$ cat src/rtl/vga_timing_pkg.sv
// rtl/vga_timing_pkg.sv - 640x480@60 default timing constants shared by the display blocks
package vga_timing_pkg;

    localparam int COORD_W = 10;

    localparam int H_VISIBLE = 640;
    localparam int H_FRONT   = 16;
    localparam int H_SYNC    = 96;
    localparam int H_BACK    = 48;
    localparam int V_VISIBLE = 480;
    localparam int V_FRONT   = 10;
    localparam int V_SYNC    = 2;
    localparam int V_BACK    = 33;

    localparam int H_TOTAL  = H_VISIBLE + H_FRONT + H_SYNC + H_BACK;
    localparam int V_TOTAL  = V_VISIBLE + V_FRONT + V_SYNC + V_BACK;
    // Sync windows are half-open: START inclusive, END exclusive.
    localparam int HS_START = H_VISIBLE + H_FRONT;
    localparam int HS_END   = HS_START + H_SYNC;
    localparam int VS_START = V_VISIBLE + V_FRONT;
    localparam int VS_END   = VS_START + V_SYNC;

    function automatic logic in_span(input logic [COORD_W-1:0] v, input int lo, input int hi);
        return (int'(v) >= lo) && (int'(v) < hi);
    endfunction

endpackage

$ cat src/rtl/vga_sync_gen_if.sv
// rtl/vga_sync_gen_if.sv - timing bus from the sync generator to the on-screen object blocks
interface vga_sync_gen_if;
    import vga_timing_pkg::*;

    logic [COORD_W-1:0] hsp;
    logic [COORD_W-1:0] vsp;
    logic               hsync;
    logic               vsync;
    logic               video_on;
    logic               pix_tick;
    logic               line_start;
    logic               frame_start;

    modport master (
        output hsp, vsp, hsync, vsync, video_on, pix_tick, line_start, frame_start
    );

    modport slave (
        input hsp, vsp, hsync, vsync, video_on, pix_tick, line_start, frame_start
    );
endinterface

$ cat src/rtl/clk_enable_div.sv
// rtl/clk_enable_div.sv - registered one-clock enable pulse every CLK_DIV system clocks
module clk_enable_div #(
    parameter int CLK_DIV = 2
) (
    input  logic clk,
    input  logic reset,
    output logic tick
);
    localparam int CW = (CLK_DIV > 1) ? $clog2(CLK_DIV) : 1;
    localparam logic [CW-1:0] LAST = CW'(CLK_DIV - 1);
    localparam logic [CW-1:0] ONE  = CW'(1);

    logic [CW-1:0] div_cnt;

    always_ff @(posedge clk or posedge reset) begin
        if (reset) begin
            div_cnt <= '0;
            tick    <= 1'b0;
        end else if (div_cnt == LAST) begin
            div_cnt <= '0;
            tick    <= 1'b1;
        end else begin
            div_cnt <= div_cnt + ONE;
            tick    <= 1'b0;
        end
    end
endmodule

$ cat src/rtl/vga_sync_gen.sv
// rtl/vga_sync_gen.sv - VGA pixel/line counters with registered sync, blanking and strobes
module vga_sync_gen
    import vga_timing_pkg::*;
#(
    parameter int   CLK_DIV     = 2,
    parameter int   H_VISIBLE   = vga_timing_pkg::H_VISIBLE,
    parameter int   H_FRONT     = vga_timing_pkg::H_FRONT,
    parameter int   H_SYNC      = vga_timing_pkg::H_SYNC,
    parameter int   H_BACK      = vga_timing_pkg::H_BACK,
    parameter int   V_VISIBLE   = vga_timing_pkg::V_VISIBLE,
    parameter int   V_FRONT     = vga_timing_pkg::V_FRONT,
    parameter int   V_SYNC      = vga_timing_pkg::V_SYNC,
    parameter int   V_BACK      = vga_timing_pkg::V_BACK,
    parameter logic SYNC_ACTIVE = 1'b0
) (
    input  logic           clk,
    input  logic           reset,
    vga_sync_gen_if.master vga
);
    localparam int H_TOT = H_VISIBLE + H_FRONT + H_SYNC + H_BACK;
    localparam int V_TOT = V_VISIBLE + V_FRONT + V_SYNC + V_BACK;
    localparam int HS_LO = H_VISIBLE + H_FRONT;
    localparam int HS_HI = HS_LO + H_SYNC;
    localparam int VS_LO = V_VISIBLE + V_FRONT;
    localparam int VS_HI = VS_LO + V_SYNC;

    localparam logic [COORD_W-1:0] H_LAST = COORD_W'(H_TOT - 1);
    localparam logic [COORD_W-1:0] V_LAST = COORD_W'(V_TOT - 1);
    localparam logic [COORD_W-1:0] ONE    = COORD_W'(1);

    logic               pix_tick;
    logic [COORD_W-1:0] hsp, vsp;
    logic [COORD_W-1:0] hsp_nxt, vsp_nxt;
    logic               hsync, vsync, video_on, line_start, frame_start;

    clk_enable_div #(.CLK_DIV(CLK_DIV)) u_pix_div (
        .clk   (clk),
        .reset (reset),
        .tick  (pix_tick)
    );

    always_comb begin
        hsp_nxt = hsp;
        vsp_nxt = vsp;
        if (pix_tick) begin
            if (hsp == H_LAST) begin
                hsp_nxt = '0;
                vsp_nxt = (vsp == V_LAST) ? '0 : vsp + ONE;
            end else begin
                hsp_nxt = hsp + ONE;
            end
        end
    end

    // Decode from the next-state counters so each flag lands with the coordinate it describes.
    // Flags only refresh on a tick, which keeps the first-frame (0,0) out of the visible area.
    always_ff @(posedge clk or posedge reset) begin
        if (reset) begin
            hsp         <= '0;
            vsp         <= '0;
            hsync       <= ~SYNC_ACTIVE;
            vsync       <= ~SYNC_ACTIVE;
            video_on    <= 1'b0;
            line_start  <= 1'b0;
            frame_start <= 1'b0;
        end else begin
            hsp         <= hsp_nxt;
            vsp         <= vsp_nxt;
            line_start  <= pix_tick && (hsp_nxt == '0);
            frame_start <= pix_tick && (hsp_nxt == '0) && (vsp_nxt == '0);
            if (pix_tick) begin
                hsync    <= in_span(hsp_nxt, HS_LO, HS_HI) ? SYNC_ACTIVE : ~SYNC_ACTIVE;
                vsync    <= in_span(vsp_nxt, VS_LO, VS_HI) ? SYNC_ACTIVE : ~SYNC_ACTIVE;
                video_on <= in_span(hsp_nxt, 0, H_VISIBLE) && in_span(vsp_nxt, 0, V_VISIBLE);
            end
        end
    end

    assign vga.hsp         = hsp;
    assign vga.vsp         = vsp;
    assign vga.hsync       = hsync;
    assign vga.vsync       = vsync;
    assign vga.video_on    = video_on;
    assign vga.pix_tick    = pix_tick;
    assign vga.line_start  = line_start;
    assign vga.frame_start = frame_start;
endmodule

$ cat src/flat_wrapper.sv
// flat-port wrapper written by rule: the top's interface ports become plain ports
module vga_sync_gen_flat import vga_timing_pkg::*;
#(
    parameter int   CLK_DIV     = 2,
    parameter int   H_VISIBLE   = vga_timing_pkg::H_VISIBLE,
    parameter int   H_FRONT     = vga_timing_pkg::H_FRONT,
    parameter int   H_SYNC      = vga_timing_pkg::H_SYNC,
    parameter int   H_BACK      = vga_timing_pkg::H_BACK,
    parameter int   V_VISIBLE   = vga_timing_pkg::V_VISIBLE,
    parameter int   V_FRONT     = vga_timing_pkg::V_FRONT,
    parameter int   V_SYNC      = vga_timing_pkg::V_SYNC,
    parameter int   V_BACK      = vga_timing_pkg::V_BACK,
    parameter logic SYNC_ACTIVE = 1'b0
)
  (clk, reset, vga_hsp, vga_vsp, vga_hsync, vga_vsync, vga_video_on, vga_pix_tick, vga_line_start, vga_frame_start);
  vga_sync_gen_if vga_i ();
  input  logic clk;
  input  logic reset;
  output wire logic [$bits(vga_i.hsp)-1:0] vga_hsp;
  output wire logic [$bits(vga_i.vsp)-1:0] vga_vsp;
  output wire logic [$bits(vga_i.hsync)-1:0] vga_hsync;
  output wire logic [$bits(vga_i.vsync)-1:0] vga_vsync;
  output wire logic [$bits(vga_i.video_on)-1:0] vga_video_on;
  output wire logic [$bits(vga_i.pix_tick)-1:0] vga_pix_tick;
  output wire logic [$bits(vga_i.line_start)-1:0] vga_line_start;
  output wire logic [$bits(vga_i.frame_start)-1:0] vga_frame_start;
  assign vga_hsp = vga_i.hsp;
  assign vga_vsp = vga_i.vsp;
  assign vga_hsync = vga_i.hsync;
  assign vga_vsync = vga_i.vsync;
  assign vga_video_on = vga_i.video_on;
  assign vga_pix_tick = vga_i.pix_tick;
  assign vga_line_start = vga_i.line_start;
  assign vga_frame_start = vga_i.frame_start;
  vga_sync_gen #(.CLK_DIV(CLK_DIV), .H_VISIBLE(H_VISIBLE), .H_FRONT(H_FRONT), .H_SYNC(H_SYNC), .H_BACK(H_BACK), .V_VISIBLE(V_VISIBLE), .V_FRONT(V_FRONT), .V_SYNC(V_SYNC), .V_BACK(V_BACK), .SYNC_ACTIVE(SYNC_ACTIVE)) u_core (.clk(clk), .reset(reset), .vga(vga_i));
endmodule
$ cat config.mk
export PLATFORM = ihp-sg13g2
export DESIGN_NAME = vga_sync_gen_flat
export DESIGN_NICKNAME = d
export VERILOG_FILES = /design/src/rtl/vga_timing_pkg.sv /design/src/rtl/vga_sync_gen_if.sv /design/src/rtl/clk_enable_div.sv /design/src/rtl/vga_sync_gen.sv /design/src/flat_wrapper.sv
export SDC_FILE = /design/constraint.sdc
export NUM_CORES = 1
export LEC_CHECK = 0
export BUFFER_PORTS_ARGS = -buffer_cell sg13g2_buf_2
export CORE_AREA = 20 20 93 96
export DETAILED_ROUTE_END_ITERATION = 16
export DIE_AREA = 0 0 113 116
export GPL_ROUTABILITY_DRIVEN = 1
export PLACE_DENSITY = 0.82
export SLEW_MARGIN = 10
export SYNTH_ARGS = -nofsm -noshare
export SYNTH_HDL_FRONTEND = slang
export SYNTH_SLANG_ARGS = --single-unit
$ cat constraint.sdc
create_clock -name clk -period 1.8 [get_ports clk]
set_input_delay 0 -clock clk [delete_from_list [all_inputs] [get_ports clk]]
set_output_delay 0 -clock clk [all_outputs]
set_load 0.05 [all_outputs]
==> run metrics, run 1 <==
count of unique library cells instantiated by Yosys=26; maximum buffer depth of the clock tree=2; Max Freq=670 MHz; unrepaired setup endpoints after global routing=false; setup TNS after final layout=0 ns; overall track demand over capacity in global routing=4.84%; part of the Yosys area used for sequential elements=52.1%; critical path capture point type=flip-flop; wire length of the first global-routing pass=7420 µm; number of tap cells inserted=0; crit path setup slack, layout=0.307 ns; leakage dissipation=159 nW; max-cap violation count=0; Finish-stage setup viols=0; Hold Path Class=input pin to asynchronous set/reset pin; CTS clk-pin slew, worst paths=0.05 ns; number of rows created at floorplan=19; worst supply voltage drop on vdd=2.71 mV; cell area after technology mapping=0.00254 mm²; slack of the worst reg-to-reg path=0.31 ns; number of CTS-inserted buffers=5; slew at the pin closest to its max-slew limit=0.228 ns; total number of nets in the final design=187; final-report hold violation count=0; final design utilization=55.1%; buffers added on ports=27; power after layout=1.03 mW; number of hold buffers added after cts=0; Clk Latency, worst-skew pair=0.19 ns; core box area=0.00521 mm²; antenna fix cells=0; Mapped Nets=149; number of filler cells placed in the layout=287; worst endpoint data arrival time=1.57 ns; number of cells after detailed placement=178; per-cell routed wire length=24.6 µm; CTS Root Buffer Type=sg13g2_buf_4; number of cells produced by synthesis=147; Die Height=116 µm; Cell Pwr Density=358 mW/mm²; Max FO, Critical Path=6; number of ports placed on the die boundary=28; period utilization=82.9%; Data required, critical path=1.87 ns; clock tree from TritonCTS=done; number of pins with negative max-slew slack in the final report=0; YS warnings=1; Clock H-tree levels=2; remaining antenna violation count after routing=0; run status=complete, no violations; critical path launch point type=flip-flop; flip-flop and latch count after synthesis=27; Vias per Instance=6.45; initial antenna violation count=0; Post-Synthesis Mean Instance Area=17.3 µm²; largest net degree at the start of global routing=9; placed standard-cell area=0.00279 mm²; area growth from synthesis to final layout=13.1%; final wirelength=4520 µm; worst hold slack=0.132 ns; Die Outline Area=0.0131 mm²; HPWL after detailed placement=3650 µm; post-CTS setup buffer count=0; DRT iter0 DRCs=113; Final Instance Count excl. Fillers=184; first-pass iteration count of the detailed router=4; critical path class=flip-flop to flip-flop; final worst path period need=1.49 ns; Die Span X=113 µm; Clock Skew=0.00210 ns; number of gates resized after cts=0; total DRC errors in the routed layout=0; via count of the first global-routing pass=1221; Num Clock Sinks=27; share of cells above drive strength 1=18.5%; initial standard-cell utilization of the core=48.8%; routed vias=1186; final standard cell area without fillers=0.00287 mm²; Max-slew headroom=90.9%; Congestion Overflow GR=0; pins over their fanout limit=0; post-placement setup slack=0.337 ns; RePlAce Congestion=0.497
routing by layer:
layer | global-route usage (%) | wire (µm) | up-vias
Metal5 | 0 | 4 | -
Metal4 | 0 | 85 | 2
Metal3 | 8.05 | 2000 | 25
Metal2 | 11.7 | 2430 | 555
Metal1 | - | - | 604
cell usage in the layout (no fill, tap or decap):
master	count
sg13g2_or2_1	1
sg13g2_nor3_1	6
sg13g2_nand2b_1	1
sg13g2_buf_2	27
sg13g2_nand3_1	8
sg13g2_and4_2	2
sg13g2_buf_1	9
sg13g2_a221oi_1	3
sg13g2_or3_1	1
sg13g2_dfrbpq_1	27
sg13g2_a21oi_1	8
sg13g2_a21o_1	3
sg13g2_and2_1	11
sg13g2_and4_1	3
sg13g2_and3_1	4
sg13g2_xnor2_1	12
sg13g2_nor2b_1	3
sg13g2_or4_1	1
sg13g2_xor2_1	4
sg13g2_nor4_1	1
sg13g2_nand3b_1	1
sg13g2_o21ai_1	10
sg13g2_inv_1	11
sg13g2_nand4_1	5
sg13g2_nor2_1	6
sg13g2_nand2_1	11
sg13g2_buf_4	5
logic make-up after synthesis:
kind of cell | Yosys count | share of synthesized area, %
buffers and inverters | 15 | 4.36
AO/OA/AOI/OAI | 24 | 9.65
XOR/XNOR | 16 | 9.15
AND/OR/NAND/NOR | 65 | 24.7
flip-flops | 27 | 52.1
worst max-delay path: stages, from the launching register on:
cell and delay, ns:
sg13g2_dfrbpq_1 0.22, sg13g2_nor3_1 0.21, sg13g2_nand4_1 0.21, sg13g2_nor4_1 0.21, sg13g2_nand2_1 0.22, sg13g2_a221oi_1 0.18, sg13g2_a21o_1 0.13
final timing paths:
kind | start | endpoint | cells after the start
max | u_core.vga.vsp[6] | u_core.vga.video_on | 6
min | reset | u_core.vga.hsp[3] | 2
max reg2reg | u_core.vga.vsp[6] | u_core.vga.video_on | 6
min reg2reg | u_core.u_pix_div.div_cnt | u_core.u_pix_div.tick | 0
max in group asynchronous | reset | u_core.vga.vsp[2] | 4
min in group clk | u_core.u_pix_div.div_cnt | u_core.u_pix_div.tick | 0
flip-flops by register name, summed over array words and instances (netlist names):
name / cells
u_core.vga.line_start: 1
u_core.vga.hsync: 1
u_core.vga.vsp: 10
u_core.vga.vsync: 1
u_core.vga.video_on: 1
u_core.u_pix_div.tick: 1
u_core.vga.hsp: 10
u_core.u_pix_div.div_cnt: 1
u_core.vga.frame_start: 1
where the power goes:
group / internal [mW] / switching, mW
registers: 0.796 / 0
logic: 0.00162 / 0.00764
clock network: 0.104 / 0.119
total: 0.902 / 0.126
Yosys cell counts (all sizes together):
cell type	number	area share, %
nor4	1	0.43
or4	1	0.57
nor2b	3	1.1
buf	5	2.2
a221oi	3	1.7
a21o	3	1.5
or3	1	0.50
a21oi	8	2.9
xor2	4	2.3
nor3	6	2.1
nand2	11	3.1
nand3b	1	0.50
and2	11	3.9
dfrbpq	27	52
nor2	6	1.7
nand3	8	2.9
and3	4	2.0
o21ai	10	3.6
inv	10	2.1
and4	5	3.0
or2	1	0.36
nand4	5	2.1
xnor2	12	6.9
nand2b	1	0.36
final cells by class:
cell class / instances / area (µm²) / area share [%]
sequential: 27 / 1320 / 46.1
multi-input combinational: 105 / 1100 / 38.5
timing repair buffer: 36 / 310 / 10.8
clock buffer: 5 / 72.6 / 2.53
inverter: 10 / 54.4 / 1.90
clock inverter: 1 / 5.44 / 0.190
Power figures use the tool's default switching activity.
==> run 2: changes to the inputs <==
--- a/config.mk
+++ b/config.mk
@@ -5,12 +5,13 @@
 export SDC_FILE = /design/constraint.sdc
 export NUM_CORES = 1
 export LEC_CHECK = 0
+export ABC_AREA = 1
 export BUFFER_PORTS_ARGS = -buffer_cell sg13g2_buf_2
-export CORE_AREA = 20 20 93 96
+export CORE_AREA = 20 20 95 98
 export DETAILED_ROUTE_END_ITERATION = 16
-export DIE_AREA = 0 0 113 116
+export DIE_AREA = 0 0 115 118
 export GPL_ROUTABILITY_DRIVEN = 1
-export PLACE_DENSITY = 0.82
+export PLACE_DENSITY = 0.81
 export SLEW_MARGIN = 10
 export SYNTH_ARGS = -nofsm -noshare
 export SYNTH_HDL_FRONTEND = slang
==> constraint.sdc (replaced) <==
create_clock -name clk -period 1.6 [get_ports clk]
set_input_delay 0 -clock clk [delete_from_list [all_inputs] [get_ports clk]]
set_output_delay 0 -clock clk [all_outputs]
set_load 0.05 [all_outputs]
==> run metrics, run 2 <==
run status=complete, no violations; Num Clock Sinks=27 (unchanged); largest net degree at the start of global routing=9 (unchanged); via count of the first global-routing pass=1254 (+2.7%); first-pass iteration count of the detailed router=4 (unchanged); final standard cell area without fillers=0.00303 mm² (+5.6%); total number of nets in the final design=232 (+24%); number of hold buffers added after cts=0 (unchanged); pins over their fanout limit=0 (unchanged); number of CTS-inserted buffers=5 (unchanged); dominant register cell in the synthesized netlist=sg13g2_dfrbpq_1; Vias per Instance=5.36 (-17%); critical path launch point type=flip-flop; flip-flop and latch count after synthesis=27 (unchanged); remaining antenna violation count after routing=0 (unchanged); Post-Synthesis Mean Instance Area=14.0 µm² (-19%); number of tap cells inserted=0 (unchanged); cell taking the most area after synthesis=sg13g2_dfrbpq_1; Clock Skew=0.00512 ns (+0.00302 ns); cell types with the highest counts after synthesis=sg13g2_nand2_1, sg13g2_inv_1, sg13g2_dfrbpq_1; worst endpoint data arrival time=1.53 ns (-0.04 ns); critical path capture point type=flip-flop; number of filler cells placed in the layout=310 (+8.0%); number of cells produced by synthesis=190 (+29%); most common library cell in the layout ignoring fill and taps=sg13g2_nand2_1; number of pins with negative max-slew slack in the final report=0 (unchanged); largest cells by area after synthesis=sg13g2_dfrbpq_1, sg13g2_nand2_1, sg13g2_inv_1; total DRC errors in the routed layout=0 (unchanged); RePlAce Congestion=0.477 (-4.0%); Die Height=118 µm (+1.7%); DRT iter0 DRCs=68 (-40%); Clock H-tree levels=2 (unchanged); period utilization=90.6% (+7.7 points); Clk Latency, worst-skew pair=0.19 ns (about the same); post-placement setup slack=0.192 ns (-0.145 ns); number of gates resized after cts=0 (unchanged); routed vias=1227 (+3.5%); final wirelength=4680 µm (+3.5%); leakage dissipation=156 nW (-1.7%); final worst path period need=1.45 ns (-0.0424 ns); critical path class=flip-flop to flip-flop; post-CTS setup buffer count=0 (unchanged); Mapped Nets=192 (+29%); initial standard-cell utilization of the core=49.9% (+1.1 points); clock tree from TritonCTS=done; final-report hold violation count=0 (unchanged); antenna fix cells=0 (unchanged); Die Outline Area=0.0136 mm² (+3.5%); CTS Root Buffer Type=sg13g2_buf_4; share of cells above drive strength 1=21.8% (+3.4 points); unrepaired setup endpoints after global routing=false; buffers added on ports=27 (unchanged); per-cell routed wire length=20.4 µm (-17%); count leader, synth=sg13g2_nand2_1; cell area after technology mapping=0.00267 mm² (+5.0%); initial antenna violation count=0 (unchanged); crit path setup slack, layout=0.150 ns (-0.158 ns); Max Freq=690 MHz (+2.9%); Cell Pwr Density=383 mW/mm² (+6.9%); part of the Yosys area used for sequential elements=49.6% (-2.5 points); post-synth top area share=49.6% (-2.5 points); count of unique library cells instantiated by Yosys=17 (-35%); commonest cells after routing, fill and taps aside=sg13g2_nand2_1, sg13g2_inv_1, sg13g2_buf_2, sg13g2_dfrbpq_1, sg13g2_nor2_1; setup TNS after final layout=0 ns (unchanged); Hold Path Class=input pin to asynchronous set/reset pin; Data required, critical path=1.68 ns (-0.19 ns); number of rows created at floorplan=19 (unchanged); Max-slew headroom=91.0% (+0.14 points); area growth from synthesis to final layout=13.8%; maximum buffer depth of the clock tree=2 (unchanged); CTS clk-pin slew, worst paths=0.05 ns (about the same); core box area=0.00534 mm² (+2.6%); worst supply voltage drop on vdd=3.35 mV (+24%); HPWL after detailed placement=3760 µm (+3.2%); final design utilization=56.7% (+1.6 points); Max FO, Critical Path=6 (unchanged); placed standard-cell area=0.00295 mm² (+5.8%); Finish-stage setup viols=0 (unchanged); YS warnings=1 (unchanged); biggest regs=u_core.vga.hsp: 10 flops, u_core.vga.vsp: 10 flops; number of ports placed on the die boundary=28 (unchanged); slew at the pin closest to its max-slew limit=0.225 ns (-0.00343 ns); max-cap violation count=0 (unchanged); Congestion Overflow GR=0 (unchanged); Die Span X=115 µm (+1.8%); wire length of the first global-routing pass=7650 µm (+3.2%); overall track demand over capacity in global routing=5.15% (+0.31 points)
-- run 2: metal layers --
metal   wire length, µm  track usage, %  share of wire, %  vias to the layer above
Metal5                0               0                 0                        -
Metal4               32               0              0.68                        0
Metal3             2060            8.09                44                       12
Metal2             2590            12.9                55                      530
Metal1                -               -                 -                      685
-- run 2: layout make-up --
class / instances / area, µm² / share of cell area, %
Sequential cell: 27 / 1320 / 43.6
Multi-Input combinational cell: 133 / 1180 / 38.9
Timing Repair Buffer: 33 / 288 / 9.52
Inverter: 30 / 163 / 5.39
Clock buffer: 5 / 72.6 / 2.39
Clock inverter: 1 / 5.44 / 0.180
-- run 2: final timing paths --
check	from	end	slack, ns	cells past startpoint
hold / removal	reset	u_core.vga.vsp[9]	0.15	2
setup / recovery	u_core.u_pix_div.tick	u_core.vga.video_on	0.15	9
setup reg to reg	u_core.u_pix_div.tick	u_core.vga.video_on	0.15	9
max in group asynchronous	reset	u_core.vga.vsp[8]	1.15	3
min in group clk	u_core.u_pix_div.div_cnt	u_core.u_pix_div.tick	0.22	0
hold reg to reg	u_core.u_pix_div.div_cnt	u_core.u_pix_div.tick	0.22	0
-- run 2: cells by family after synthesis --
| logic type | after synthesis | share of synthesized area (%) |
|---|---|---|
| and+or+nand+nor | 122 | 39.1 |
| AOI/OAI and AO/OA | 4 | 1.36 |
| xor gates and xnor gates | 7 | 3.81 |
| DFF | 27 | 49.6 |
| buffers and inverters | 30 | 6.13 |
-- run 2: per-stage QoR --
stage	std cells	power [mW]	hold WS (ns)
6_report	229	1.16	0.155
5_1_grt	229	1.19	0.162
3_3_place_gp	223	0.919	0.198
3_5_place_dp	223	0.919	0.203
2_1_floorplan	190	0.914	0.193
4_1_cts	229	1.17	0.154
-- run 2: critical path: stages (launching register included) --
cell,delay [ns]
sg13g2_dfrbpq_1,0.25
sg13g2_nand2_2,0.09
sg13g2_nor2_2,0.13
sg13g2_nand3_1,0.22
sg13g2_nor2b_2,0.11
sg13g2_xnor2_1,0.15
sg13g2_nor2b_1,0.20
sg13g2_nor2_1,0.08
sg13g2_nand3_1,0.05
sg13g2_nand2_1,0.05
-- run 2: power by group --
part	switching [mW]	internal (mW)	total, mW
Combinational	0.00882	0.00182	0.0107
Clock	0.137	0.117	0.255
Sequential	0	0.895	0.896
Total	0.146	1.01	1.16
==> run 3: changes to the inputs <==
--- a/config.mk
+++ b/config.mk
@@ -7,12 +7,13 @@
 export LEC_CHECK = 0
 export ABC_AREA = 1
 export BUFFER_PORTS_ARGS = -buffer_cell sg13g2_buf_2
-export CORE_AREA = 20 20 95 98
+export CELL_PAD_IN_SITES_DETAIL_PLACEMENT = 1
+export CELL_PAD_IN_SITES_GLOBAL_PLACEMENT = 1
+export CORE_AREA = 18 18 98 101
 export DETAILED_ROUTE_END_ITERATION = 16
-export DIE_AREA = 0 0 115 118
+export DIE_AREA = 0 0 116 119
 export GPL_ROUTABILITY_DRIVEN = 1
-export PLACE_DENSITY = 0.81
-export SLEW_MARGIN = 10
+export PLACE_DENSITY = 0.89
 export SYNTH_ARGS = -nofsm -noshare
 export SYNTH_HDL_FRONTEND = slang
 export SYNTH_SLANG_ARGS = --single-unit
==> run metrics, run 3 (same netlist as run 2, synthesis figures left out) <==
run status=complete, no violations; via count of the first global-routing pass=1336 (+6.5%); total number of nets in the final design=235 (+1.3%); Die Span X=116 µm (+0.87%); biggest regs=u_core.vga.hsp: 10 flops, u_core.vga.vsp: 10 flops; Finish-stage setup viols=0 (unchanged); critical path launch point type=flip-flop; Clk Latency, worst-skew pair=0.20 ns (about the same); critical path class=flip-flop to flip-flop; Max FO, Critical Path=5 (-1); number of hold buffers added after cts=0 (unchanged); final-report hold violation count=0 (unchanged); slew at the pin closest to its max-slew limit=0.220 ns (-0.00432 ns); number of cells after detailed placement=224 (+0.45%); Cell Pwr Density=378 mW/mm² (-1.2%); final wirelength=5270 µm (+13%); Most Frequent Cell on Critical Path=sg13g2_nand2_1; number of tap cells inserted=0 (unchanged); global-route track usage on Metal2=14.9% (+1.9 points); number of rows created at floorplan=21 (+2); Max-slew headroom=91.2% (+0.17 points); worst endpoint data arrival time=1.52 ns (about the same); chain of cells forming the critical path=nand2_2 > nor2_2 > nand2_2 > nor2_2 > buf_2 > nand2_1 > nand2_1 > nand2_1 > nor2_1 > nand3_1 > nor3_2; number of CTS-inserted buffers=5 (unchanged); area of the multi-input gates=0.00118 mm² (unchanged); Congestion Overflow GR=0 (unchanged); worst supply voltage drop on vdd=3.67 mV (+9.3%); post-placement setup slack=0.180 ns (-0.0121 ns); wire length of the first global-routing pass=8220 µm (+7.4%); final worst path period need=1.45 ns (+0.00281 ns); Hold Path Class=input pin to asynchronous set/reset pin; critical path capture point type=flip-flop; core box area=0.00633 mm² (+18%); area occupied by registers=0.00132 mm² (unchanged); Clock H-tree levels=2 (unchanged); Metal4 usage=0% (unchanged); initial antenna violation count=0 (unchanged); period utilization=90.8% (+0.18 points); Data required, critical path=1.67 ns (about the same); family of cells with the greatest summed delay on the critical path=simple AND/OR/NAND/NOR gates; number of filler cells placed in the layout=485 (+56%); Metal3 layer usage reported by global route=7.65% (-0.45 points); RePlAce Congestion=0.460 (-3.5%); cell with the largest stage delay on the worst path=sg13g2_dfrbpq_1; overall track demand over capacity in global routing=5.37% (+0.22 points); most common library cell in the layout ignoring fill and taps=sg13g2_nand2_1; clock tree from TritonCTS=done; CTS Root Buffer Type=sg13g2_buf_4; Vias per Instance=5.41 (+1.0%); power after layout=1.16 mW (-0.15%); total DRC errors in the routed layout=0 (unchanged); crit path setup slack, layout=0.147 ns (-0.00281 ns); leakage dissipation=190 nW (+22%); routed vias=1256 (+2.4%); CTS clk-pin slew, worst paths=0.05 ns (about the same); number of buffers and inverters on the critical path=1 (+1); Final Instance Count excl. Fillers=232 (+1.3%); pins over their fanout limit=0 (unchanged); busiest grt layer=Metal2; initial standard-cell utilization of the core=42.1% (-7.7 points); maximum buffer depth of the clock tree=2 (unchanged); Num Clock Sinks=27 (unchanged); number of ports placed on the die boundary=28 (unchanged); Die Outline Area=0.0138 mm² (+1.7%); HPWL after detailed placement=4260 µm (+13%); max-cap violation count=0 (unchanged); DRT iter0 DRCs=60 (-12%); Max Freq=688 MHz (-0.19%); Die Height=119 µm (+0.85%); setup TNS after final layout=0 ns (unchanged); antenna fix cells=0 (unchanged); maximum cell stage delay along the critical path=0.25 ns (about the same); share of cells above drive strength 1=22.8% (+1.0 points); first-pass iteration count of the detailed router=4 (unchanged); per-cell routed wire length=22.7 µm (+11%); number of pins with negative max-slew slack in the final report=0 (unchanged); remaining antenna violation count after routing=0 (unchanged); commonest cells after routing, fill and taps aside=sg13g2_nand2_1, sg13g2_inv_1, sg13g2_buf_2, sg13g2_dfrbpq_1, sg13g2_nor2_1; Clock Skew=0.00329 ns (-0.00183 ns); area growth from synthesis to final layout=15.0%; largest net degree at the start of global routing=9 (unchanged); buffers added on ports=27 (unchanged)
## run 3: repair_timing
item	in CTS	in global routing
endpoints found under the setup margin	0	2
gates resized for setup	0	1
setup buffers	0	2
## run 3: layout make-up
cell class	instances	area share, %
flip-flops and latches	27	43.2
repair buffers	36	10.5
multi-input cells	133	38.5
inverters	30	5.33
clock inverters	1	0.178
clock buffers	5	2.37
## run 3: worst paths after layout
kind,cells after the start,slack [ns],to,start
setup / recovery,11,0.15,u_core.vga.frame_start,u_core.vga.hsp[0]
setup reg to reg,11,0.15,u_core.vga.frame_start,u_core.vga.hsp[0]
min in group clk,0,0.21,u_core.u_pix_div.tick,u_core.u_pix_div.div_cnt
hold / removal,2,0.13,u_core.vga.vsp[7],reset
hold reg to reg,0,0.21,u_core.u_pix_div.tick,u_core.u_pix_div.div_cnt
max in group asynchronous,4,1.02,u_core.vga.hsp[3],reset
## run 3: metrics by stage
step	instance area, µm²	util, %	hold slack, ns
6_report	3060	48.5	0.133
5_1_grt	3060	48.5	0.136
4_1_cts	3040	48.1	0.135
3_5_place_dp	2960	46.8	0.198
3_3_place_gp	2960	46.8	0.200
2_1_floorplan	2670	-	0.193
## run 3: layer usage
layer,vias to the layer above,wire length [µm]
Metal1,692,-
Metal2,549,3140
Metal3,15,2030
Metal4,0,101
Metal5,-,0
## run 3: report_power, final
group          internal [mW]  switching (mW)
Combinational        0.00208         0.00856
Clock                  0.117           0.135
Sequential             0.896               0
